$ cat config.mk
export PLATFORM = ihp-sg13g2
export DESIGN_NAME = disp_scan_ctrl
export DESIGN_NICKNAME = d
export VERILOG_FILES = /design/src/rtl/disp_pkg.sv /design/src/rtl/hex7_dec.sv /design/src/rtl/disp_scan_ctrl.sv
export SDC_FILE = /design/constraint.sdc
export NUM_CORES = 1
export LEC_CHECK = 0
export BUFFER_PORTS_ARGS = -buffer_cell sg13g2_buf_2
export CAP_MARGIN = 20
export CORE_MARGIN = 17
export CORE_UTILIZATION = 60
export CTS_CLUSTER_DIAMETER = 120
export CTS_CLUSTER_SIZE = 5
export DETAILED_ROUTE_END_ITERATION = 12
export GPL_TIMING_DRIVEN = 0
export PLACE_DENSITY = 0.87
export RECOVER_POWER = 100
export SETUP_SLACK_MARGIN = 0.3
export SLEW_MARGIN = 5
export SYNTH_ARGS = -nofsm -noshare
export SYNTH_HDL_FRONTEND = slang
export SYNTH_SLANG_ARGS = --single-unit
export TNS_END_PERCENT = 30
$ cat constraint.sdc
create_clock -name CLK -period 3.1 [get_ports CLK]
set_input_delay 0.62 -clock CLK [delete_from_list [all_inputs] [get_ports CLK]]
set_output_delay 0.62 -clock CLK [all_outputs]
set_load 0.05 [all_outputs]
$ cat src/rtl/disp_pkg.sv
// disp_pkg: shared constants for seven-segment display blocks.
//   NUM_DIGITS   - digits per scanned display
//   AN_ALL_OFF   - active-low anode vector with every digit dark
//   SEG_ALL_OFF  - active-low segment vector with every segment dark
//   HEX7_LUT     - hex nibble to active-low {g,f,e,d,c,b,a} patterns
package disp_pkg;

   localparam int unsigned NUM_DIGITS = 8;

   localparam logic [7:0] AN_ALL_OFF  = 8'hFF;
   localparam logic [7:0] SEG_ALL_OFF = 8'hFF;

   typedef logic [2:0] digit_idx_t;
   typedef logic [3:0] nibble_t;

   // Entry 15 first, entry 0 last.
   localparam logic [15:0][6:0] HEX7_LUT = {
      7'h0E, 7'h06, 7'h21, 7'h46,   // F E d C
      7'h03, 7'h08, 7'h10, 7'h00,   // b A 9 8
      7'h78, 7'h02, 7'h12, 7'h19,   // 7 6 5 4
      7'h30, 7'h24, 7'h79, 7'h40    // 3 2 1 0
   };

endpackage

$ cat src/rtl/hex7_dec.sv
// hex7_dec: combinational hex-to-seven-segment decoder.
//   nibble - 4-bit hex value
//   seg    - active-low segments, seg[6:0] = g..a
module hex7_dec
   import disp_pkg::*;
(
   input  logic [3:0] nibble,
   output logic [6:0] seg
);

   always_comb begin
      seg = HEX7_LUT[nibble];
   end

endmodule

$ cat src/rtl/disp_scan_ctrl.sv
// disp_scan_ctrl: eight-digit multiplexed seven-segment scan controller.
//   CLK    - clock, rising edge
//   RESET  - asynchronous active-high reset
//   DI     - eight hex nibbles, nibble i shown on digit i (digit 0 rightmost)
//   DP     - decimal point request per digit (live)
//   EN     - digit enable mask, 0 blanks the digit (live)
//   LZB    - leading-zero blanking enable (live)
//   HOLD   - freezes the shadow data register while high
//   seg    - registered active-low segments, seg[7] = dp
//   an     - registered active-low anodes
//   FRAME  - registered one-cycle pulse at each frame boundary
// DI is captured into a shadow register only at frame boundaries so a frame
// never mixes old and new data.
module disp_scan_ctrl
   import disp_pkg::*;
#(
   parameter int unsigned CLK_DIV = 10000,
   parameter int unsigned GUARD   = 16
) (
   input  logic        CLK,
   input  logic        RESET,
   input  logic [31:0] DI,
   input  logic [7:0]  DP,
   input  logic [7:0]  EN,
   input  logic        LZB,
   input  logic        HOLD,
   output logic [7:0]  seg,
   output logic [7:0]  an,
   output logic        FRAME
);

   localparam int unsigned   PW         = (CLK_DIV > 2) ? $clog2(CLK_DIV) : 1;
   localparam logic [PW-1:0] PRESC_LAST = PW'(CLK_DIV - 1);
   localparam logic [PW-1:0] GUARD_CNT  = PW'(GUARD);

   logic [PW-1:0]                 presc_q, presc_d;
   digit_idx_t                    idx_q, idx_d;
   logic [NUM_DIGITS-1:0][3:0]    shadow_q, shadow_d;
   logic [7:0]                    an_q, an_d;
   logic [7:0]                    seg_q, seg_d;
   logic                          frame_q, frame_d;

   logic                          tick;
   logic                          frame_evt;
   logic [NUM_DIGITS-1:0]         lz_blank;
   logic [NUM_DIGITS-1:0]         visible;
   logic [6:0]                    dec_seg;

   hex7_dec u_hex7_dec (
      .nibble (shadow_q[idx_q]),
      .seg    (dec_seg)
   );

   // Walk from the top digit down; a digit is leading-zero blanked while it
   // and every digit above it hold zero. Digit 0 always stays eligible.
   always_comb begin
      logic upper_zero;
      upper_zero = 1'b1;
      lz_blank   = '0;
      for (int unsigned k = 0; k < NUM_DIGITS; k++) begin
         upper_zero = upper_zero & (shadow_q[NUM_DIGITS-1-k] == 4'h0);
         lz_blank[NUM_DIGITS-1-k] = LZB & upper_zero & (k != NUM_DIGITS-1);
      end
      visible = EN & ~lz_blank;
   end

   always_comb begin
      tick      = (presc_q == PRESC_LAST);
      frame_evt = tick && (idx_q == digit_idx_t'(NUM_DIGITS - 1));

      presc_d  = tick ? '0 : presc_q + 1'b1;
      idx_d    = tick ? idx_q + 1'b1 : idx_q;
      shadow_d = (frame_evt && !HOLD) ? DI : shadow_q;

      // Anode held off for the first GUARD cycles of each dwell to hide
      // ghosting while the segment lines settle to the new digit.
      an_d = AN_ALL_OFF;
      if (visible[idx_q] && (presc_q >= GUARD_CNT)) begin
         an_d[idx_q] = 1'b0;
      end

      seg_d   = (an_d == AN_ALL_OFF) ? SEG_ALL_OFF : {~DP[idx_q], dec_seg};
      frame_d = frame_evt;
   end

   always_ff @(posedge CLK or posedge RESET) begin
      if (RESET) begin
         presc_q  <= '0;
         idx_q    <= '0;
         shadow_q <= '0;
         an_q     <= AN_ALL_OFF;
         seg_q    <= SEG_ALL_OFF;
         frame_q  <= 1'b0;
      end else begin
         presc_q  <= presc_d;
         idx_q    <= idx_d;
         shadow_q <= shadow_d;
         an_q     <= an_d;
         seg_q    <= seg_d;
         frame_q  <= frame_d;
      end
   end

   assign seg   = seg_q;
   assign an    = an_q;
   assign FRAME = frame_q;

endmodule

==> results of run 1 <==
==> per-layer routing <==
metal   global-route usage, %  share of wire (%)  vias up
Metal1                      -                  -     1307
Metal2                   22.2                 51     1148
Metal3                   14.9                 47       44
Metal4                  0.183                2.3        0
Metal5                      0                  0        -
==> critical path: stages (launching register included) <==
cell and delay [ns]:
dfrbpq_1 0.22, nor4_1 0.25, nand2_1 0.13, nor3_1 0.47, nand2b_2 0.16, nor3_2 0.24, buf_1 0.20, buf_1 0.27
mux2_1 0.22
==> state kept, by name (all words and copies together), names as in the netlist <==
register / count
idx_q: 3
FRAME: 1
presc_q: 14
an: 8
seg: 8
shadow_q: 32
==> area by class of cell <==
class	count	area (µm²)	area share [%]
flip-flops and latches	66	3230	45.4
multi-input cells	184	2440	34.2
repair buffers	90	746	10.5
clock buffers	17	392	5.50
inverters	25	136	1.91
plain buffers	14	103	1.45
clock inverters	14	76.2	1.07
==> power breakdown <==
group | switching [mW] | internal [mW]
Clock | 0.239 | 0.402
Combinational | 0.0565 | 0.0507
Sequential | 0.0125 | 1.17
Total | 0.308 | 1.63
==> placed cells by master (no fill, tap or decap), drive strengths merged, types with 5 or more instances in the layout <==
cell,Yosys,layout
a221oi,9,9
and2,11,11
buf,14,121
dfrbpq,66,66
inv,25,39
mux2,46,46
mux4,6,6
nand2,15,15
nand3,6,6
nand3b,5,5
nor2,18,18
nor2b,8,8
nor3,8,8
nor4,8,8
o21ai,7,7
xnor2,13,13
==> worst paths after layout <==
check,endpoint,slack (ns)
worst min-delay path,presc_q[7],0.30
worst min register to register,presc_q[7],0.30
max in group asynchronous,presc_q[12],1.84
min in group asynchronous,shadow_q[0],0.69
worst max register to register,shadow_q[21],0.82
worst max-delay path,shadow_q[21],0.82
==> metrics by stage <==
stage | hold slack [ns] | cells | instance area (µm²) | setup WS, ns
floorplan | 0.269 | 289 | 6000 | 1.12
global placement | 0.280 | 357 | 6620 | 0.743
detailed placement | 0.287 | 379 | 6780 | 1.03
CTS | 0.299 | 410 | 7250 | 0.992
global route | 0.319 | 410 | 7130 | 0.604
finish | 0.297 | 410 | 7130 | 0.817
==> cells by family after synthesis <==
logic type	count (synthesis)	share of synthesized area, %
and+or+nand+nor	90	14.2
DFF	66	53.9
muxes	52	17.8
buffers and inverters	39	5.20
AOI/OAI and AO/OA	25	4.83
xor gates and xnor gates	17	4.11
==> results.json, run 1 <==
{
  "status": "complete, but fails checks",
  "violations": "fanout limit",
  "grt_pass1_vias": 2717,
  "fmax_mhz": 438,
  "synthesis.area_um2": 6000,
  "gp_congestion": 0.518,
  "routed-via-count": 2499,
  "wl_per_cell_um": 27.5,
  "ys_top_cells_by_area": "dfrbpq_1 (54%), mux2_1 (13%), mux4_1 (3.8%)",
  "syn_avg_cell_area_um2": 20.8,
  "drv_slew": 0,
  "vias_per_cell": 6.10,
  "power.total_mw": 1.93,
  "yosysTopAreaCell": "dfrbpq_1",
  "yosysMostFrequentCell": "dfrbpq_1",
  "grt_pass1_wl_um": 17800,
  "yosysSeqAreaShare_pct": 53.9,
  "cts_setup_buffers": 0,
  "fin_tns_setup_ns": 0,
  "worst_pin_slew_ns": 0.573,
  "rsz0062_at_grt": "no",
  "peakVddDrop_mv": 2.61,
  "hp-start": "presc_q[7]",
  "max_cap_viol_count": 0,
  "fillCellCount": 401,
  "area_growth_pct": 18.7,
  "syn-num-nets": 341,
  "io_pins": 69,
  "wl_metal3_um": 5260,
  "crit_path_start_kind": "flip-flop",
  "dr.pass1.iters": 4,
  "cp.arrival_ns": 2.49,
  "grt_max_degree": 17,
  "clock_path_buffers": 2,
  "cts_root_buf": "buf_4",
  "postSynthCellCount": 289,
  "wl_metal2_um": 5770,
  "period_minus_slack_ns": 2.28,
  "drt_wl_total_um": 11300,
  "grt.total_usage_pct": 9.12,
  "row_count": 25,
  "start_util_pct": 63.9,
  "cts.sinks": 66,
  "n_tap_cell": 0,
  "cts_tree": "done",
  "detail_route.iter0.violations": 134,
  "cts-resized-gates": 0,
  "yosys_warnings": 1,
  "crit_path_max_fanout": 8,
  "io_buffers": 68,
  "crit_start": "presc_q[4]",
  "p_per_area_nw_per_um2": 271,
  "clk_pin_slew_worst_paths_ns": 0.03,
  "die_w_um": 134,
  "crit_required_ns": 3.31,
  "setup_viol": 0,
  "crit_type": "flip-flop to flip-flop",
  "yosys.area.top_type_share_pct": 53.9,
  "dr_wl_metal4_um": 256,
  "synth_ff_type": "dfrbpq_1",
  "antenna_found_initial": 0,
  "finClkSkew_ns": 0.00378,
  "finish.utilization_pct": 75.9,
  "grt-ovfl-total": 0,
  "hold_class": "flip-flop to flip-flop",
  "drv_fanout": 1,
  "timing.rr.start": "presc_q[4]",
  "die_area_um2": 18000,
  "die_height_um": 134,
  "cts_buffers": 17,
  "ys_seq_elements": 66,
  "drive_above_1_share_pct": 18.0,
  "r2r_cells": 8,
  "min_period_over_period_pct": 73.6,
  "ctsHoldBuffers": 0,
  "hold_viol": 0,
  "clkLatencyLatePin_ns": 0.33,
  "cp-end-kind": "flip-flop",
  "hold_depth": 1,
  "hpwlAfterDp_um": 8890,
  "htree_levels": 4,
  "synth.cells.most_frequent": "dfrbpq_1 (66), mux2_1 (44), inv_1 (25)",
  "p_leak_nw": 186,
  "fin_nets": 450,
  "n_antenna_cell": 0,
  "slew_headroom_pct": 77.1,
  "drc": 0,
  "synthDistinctLibCells": 34,
  "coreArea_um2": 9390,
  "ant_nets": 0
}
(Power assumes the default switching activity.)
==> run 2, diff against run 1 <==
--- a/config.mk
+++ b/config.mk
@@ -8,12 +8,12 @@
 export BUFFER_PORTS_ARGS = -buffer_cell sg13g2_buf_2
 export CAP_MARGIN = 20
 export CORE_MARGIN = 17
-export CORE_UTILIZATION = 60
+export CORE_UTILIZATION = 50
 export CTS_CLUSTER_DIAMETER = 120
 export CTS_CLUSTER_SIZE = 5
 export DETAILED_ROUTE_END_ITERATION = 12
 export GPL_TIMING_DRIVEN = 0
-export PLACE_DENSITY = 0.87
+export PLACE_DENSITY = 0.78
 export RECOVER_POWER = 100
 export SETUP_SLACK_MARGIN = 0.3
 export SLEW_MARGIN = 5
==> constraint.sdc (replaced) <==
create_clock -name CLK -period 2 [get_ports CLK]
set_input_delay 0.4 -clock CLK [delete_from_list [all_inputs] [get_ports CLK]]
set_output_delay 0.4 -clock CLK [all_outputs]
set_load 0.05 [all_outputs]
==> results.json, run 2 (same netlist as run 1, synthesis figures left out) <==
{
  "clkLatencyLatePin_ns": 0.33,
  "fmax_mhz": 582,
  "hold_viol": 0,
  "hold_class": "input pin to flip-flop",
  "largest_register": "shadow_q",
  "p_leak_nw": 312,
  "p_per_area_nw_per_um2": 413,
  "fin_nets": 453,
  "clk_pin_slew_worst_paths_ns": 0.03,
  "power.total_mw": 3.01,
  "die_w_um": 144,
  "slew_headroom_pct": 86.1,
  "grt_max_degree": 17,
  "cts.sinks": 66,
  "cts_tree": "done",
  "coreArea_um2": 11500,
  "routed-via-count": 2505,
  "hpwlAfterDp_um": 9070,
  "io_pins": 69,
  "dp_cells": 379,
  "status": "complete, but fails checks",
  "stdcell_count": 413,
  "start_util_pct": 52.0,
  "drc": 0,
  "dp_slack_ns": -0.0833,
  "max_cap_viol_count": 0,
  "finish.utilization_pct": 63.2,
  "finClkSkew_ns": 0.00476,
  "grt_pass1_vias": 2651,
  "detail_route.iter0.violations": 132,
  "cts_buffers": 17,
  "crit_required_ns": 2.21,
  "gp_congestion": 0.521,
  "row_count": 28,
  "cp.arrival_ns": 1.93,
  "io_buffers": 68,
  "vias_per_cell": 6.07,
  "antenna_found_initial": 0,
  "htree_levels": 4,
  "worst_pin_slew_ns": 0.349,
  "cp-end-kind": "flip-flop",
  "crit_type": "flip-flop to flip-flop",
  "design_area_um2": 7280,
  "die_area_um2": 20600,
  "grt-ovfl-total": 0,
  "n_tap_cell": 0,
  "postPlaceCellArea_um2": 6780,
  "grt_pass1_wl_um": 17700,
  "drv_slew": 0,
  "multi_input_area_um2": 2430,
  "peakVddDrop_mv": 3.95,
  "crit_path_start_kind": "flip-flop",
  "ant_nets": 0,
  "area_growth_pct": 21.4,
  "clock_path_buffers": 2,
  "violations": "fanout limit",
  "ff_latch_area_um2": 3230,
  "fillCellCount": 584,
  "drv_fanout": 1,
  "rsz0062_at_grt": "yes",
  "n_antenna_cell": 0,
  "fin_tns_setup_ns": 0,
  "die_height_um": 144,
  "wl_per_cell_um": 28.0,
  "largest_register_ffs": 32,
  "grt.total_usage_pct": 8.03,
  "largestRegisters": "shadow_q x32, presc_q x14",
  "dr.pass1.iters": 4,
  "cts_root_buf": "buf_4",
  "drive_above_1_share_pct": 22.5,
  "crit_path_max_fanout": 8,
  "setup_viol": 0,
  "final_common_cell": "dfrbpq_1",
  "min_period_over_period_pct": 85.9,
  "drt_wl_total_um": 11600,
  "final_cell_mix": "dfrbpq_1 (66), buf_2 (60), mux2_1 (44), inv_1 (39), buf_1 (35)",
  "layout_setup_ws_ns": 0.283,
  "hold_slack_ns": 0.255,
  "period_minus_slack_ns": 1.72
}
run 2: metal layers:
metal   GRT usage [%]  wire, µm  part of all wire, %  vias to the layer above
Metal1              -         -                    -                     1321
Metal2           18.9      5650                   49                     1133
Metal3           13.8      5640                   49                       51
Metal4              0       283                  2.4                        0
Metal5              0         0                    0                        -
run 2: timing repair:
item | 4_1_cts | 5_1_grt
setup endpoints to repair | 39 | 30
pin swaps | 2 | 2
resized for setup | 13 | 8
hold endpoints to repair | 0 | 0
hold buffers | 0 | 0
setup buffers | 3 | 0
run 2: final timing paths:
| path | depth (start not counted) | to | from | slack, ns |
|---|---|---|---|---|
| max | 11 | shadow_q[22] | idx_q[1] | 0.28 |
| min | 2 | shadow_q[13] | DI[13] | 0.25 |
| max reg2reg | 11 | shadow_q[22] | idx_q[1] | 0.28 |
| min reg2reg | 1 | presc_q[6] | presc_q[6] | 0.29 |
| max in group asynchronous | 6 | presc_q[4] | RESET | 0.83 |
| min in group asynchronous | 4 | shadow_q[29] | RESET | 0.60 |
run 2: area by class of cell:
type                       instances  share of cell area [%]
sequential                        66                    44.4
multi-input combinational        184                    33.3
timing repair buffer              93                    11.5
clock buffer                      17                    5.38
buffer                            14                    2.44
inverter                          25                    1.87
clock inverter                    14                    1.05
run 2: report_power, final:
part / internal (mW) / switching (mW)
Clock: 0.623 / 0.381
Sequential: 1.82 / 0.0193
Combinational: 0.0798 / 0.0868
Total: 2.52 / 0.487
run 2: critical path, stage by stage, from the launching register on:
cell and delay, ns:
dfrbpq_1 0.17, buf_2 0.08, buf_4 0.12, buf_4 0.11
buf_4 0.12, nand2_1 0.12, nand2b_1 0.14, nor3_1 0.17
buf_8 0.13, buf_8 0.08, buf_2 0.16, mux2_1 0.20
==> run 3, diff against run 2 <==
--- a/config.mk
+++ b/config.mk
@@ -7,13 +7,13 @@
 export LEC_CHECK = 0
 export BUFFER_PORTS_ARGS = -buffer_cell sg13g2_buf_2
 export CAP_MARGIN = 20
-export CORE_MARGIN = 17
-export CORE_UTILIZATION = 50
+export CORE_UTILIZATION = 51
+export CTS_BUF_LIST = sg13g2_buf_4
 export CTS_CLUSTER_DIAMETER = 120
 export CTS_CLUSTER_SIZE = 5
 export DETAILED_ROUTE_END_ITERATION = 12
 export GPL_TIMING_DRIVEN = 0
-export PLACE_DENSITY = 0.78
+export PLACE_DENSITY = 0.85
 export RECOVER_POWER = 100
 export SETUP_SLACK_MARGIN = 0.3
 export SLEW_MARGIN = 5
==> results.json, run 3 (same netlist as run 1, synthesis figures left out) <==
{
  "crit_family": "simple AND/OR/NAND/NOR gates",
  "area_growth_pct": 20.3,
  "dr.pass1.iters": 4,
  "grt-ovfl-total": 0,
  "drv_slew": 0,
  "fillCellCount": 555,
  "die_w_um": 143,
  "detail_route.iter0.violations": 145,
  "clk_pin_slew_worst_paths_ns": 0.04,
  "status": "complete, but fails checks",
  "clock_path_buffers": 2,
  "fmax_mhz": 576,
  "gp_congestion": 0.522,
  "grt_pass1_vias": 2664,
  "hpwlAfterDp_um": 9000,
  "rsz0062_at_grt": "no",
  "drv_fanout": 1,
  "crit_path_start_kind": "flip-flop",
  "grt_pass1_wl_um": 17400,
  "crit_type": "flip-flop to flip-flop",
  "crit_required_ns": 2.17,
  "start_util_pct": 52.5,
  "clkLatencyLatePin_ns": 0.28,
  "dp_cells": 379,
  "die_height_um": 143,
  "drive_above_1_share_pct": 23.4,
  "min_period_over_period_pct": 86.8,
  "finish.utilization_pct": 63.2,
  "io_pins": 69,
  "cts_root_buf": "buf_4",
  "cp_cell_sequence": "nor4_2 > nand2_1 > nor3_1 > nand2b_2 > nor3_2 > buf_8 > buf_8 > buf_2 > mux2_1",
  "max_cap_viol_count": 0,
  "grt_max_degree": 17,
  "coreArea_um2": 11400,
  "cts.sinks": 66,
  "crit_path_max_fanout": 8,
  "power.total_mw": 2.66,
  "r2r-end": "shadow_q[26]",
  "slowest_delay_ns": 0.31,
  "stdcell_count": 418,
  "largest_register": "shadow_q",
  "final_common_cell": "dfrbpq_1",
  "p_per_area_nw_per_um2": 368,
  "grt.total_usage_pct": 7.90,
  "violations": "fanout limit",
  "worst_pin_slew_ns": 0.354,
  "period_minus_slack_ns": 1.74,
  "die_area_um2": 20600,
  "hold_class": "flip-flop to flip-flop",
  "antenna_found_initial": 0,
  "fin_tns_setup_ns": 0,
  "final_cell_mix": "dfrbpq_1 (66), buf_2 (61), mux2_1 (44), inv_1 (39), buf_1 (37)",
  "reg2reg_slack_ns": 0.26,
  "cp.arrival_ns": 1.90,
  "timing.rr.start": "presc_q[4]",
  "cts_buffers": 17,
  "path_depth": 9,
  "wl_metal3_um": 5230,
  "htree_levels": 4,
  "wl_metal2_um": 5900,
  "n_antenna_cell": 0,
  "cp-endpoint": "shadow_q[26]",
  "dp_slack_ns": -0.0501,
  "hold_viol": 0,
  "wl_per_cell_um": 27.5,
  "drt_wl_total_um": 11500,
  "row_count": 28,
  "largestRegisters": "shadow_q x32, presc_q x14",
  "n_tap_cell": 0,
  "layout_setup_ws_ns": 0.265,
  "finClkSkew_ns": 0.00485,
  "critPathBufInv": 3,
  "fin_nets": 458,
  "ant_nets": 0,
  "crit_slowest_cell": "nor3_1",
  "crit_start": "presc_q[4]",
  "vias_per_cell": 6.01,
  "cp-end-kind": "flip-flop",
  "slew_headroom_pct": 85.9,
  "r2r_cells": 9,
  "cts_tree": "done",
  "peakVddDrop_mv": 7.29,
  "io_buffers": 68,
  "crit_top_cell": "buf_8",
  "routed-via-count": 2511,
  "setup_viol": 0,
  "dr_wl_metal4_um": 331,
  "p_leak_nw": 310,
  "drc": 0,
  "largest_register_ffs": 32
}
[run 3: report_power, final]
part	switching (mW)	total, mW	internal, mW
Combinational	0.0875	0.169	0.0818
Clock	0.323	0.652	0.330
Sequential	0.0192	1.83	1.82
Total	0.429	2.66	2.23
[run 3: worst reg2reg max path, stage delays in order (launching register included)]
cell,delay (ns)
dfrbpq_1,0.22
nor4_2,0.17
nand2_1,0.11
nor3_1,0.31
nand2b_2,0.14
nor3_2,0.13
buf_8,0.11
buf_8,0.07
buf_2,0.15
mux2_1,0.19
[run 3: repair_timing]
item / in CTS / in global routing
hold buffers: 0 / 0
setup buffers: 2 / 6
endpoints found under the setup margin: 39 / 31
gates resized for setup: 14 / 8
pin swaps: 1 / 1
[run 3: final cells by class]
| cell class | instances | area (µm²) | area share [%] |
|---|---|---|---|
| Sequential cell | 66 | 3230 | 44.8 |
| Multi-Input combinational cell | 184 | 2450 | 33.9 |
| Timing Repair Buffer | 98 | 882 | 12.2 |
| Clock buffer | 17 | 247 | 3.42 |
| Buffer | 14 | 198 | 2.74 |
| Inverter | 25 | 136 | 1.88 |
| Clock inverter | 14 | 76.2 | 1.06 |
[run 3: worst min path at each step]
stage                    to  startpoint  slack (ns)  depth (start not counted)
2_1_floorplan    presc_q[3]  presc_q[3]        0.27                          1
3_3_place_gp     presc_q[3]  presc_q[3]        0.28                          1
3_5_place_dp     presc_q[3]  presc_q[3]        0.29                          1
4_1_cts         shadow_q[7]       DI[7]        0.29                          2
5_1_grt        shadow_q[23]      DI[23]        0.26                          2
6_report         presc_q[7]  presc_q[7]        0.30                          1
[run 3: metal layers]
metal   up-vias  global-route usage [%]  part of all wire (%)
Metal5        -                       0                  0.30
Metal2     1121                    19.7                    51
Metal3       68                    12.7                    46
Metal4        2                       0                   2.9
Metal1     1320                       -                     -
[run 3: stage by stage]
step           instance area [µm²]  hold WS, ns
2_1_floorplan                 6000        0.269
3_3_place_gp                  6620        0.283
3_5_place_dp                  6780        0.285
4_1_cts                       7170        0.285
5_1_grt                       7220        0.265
6_report                      7220        0.296
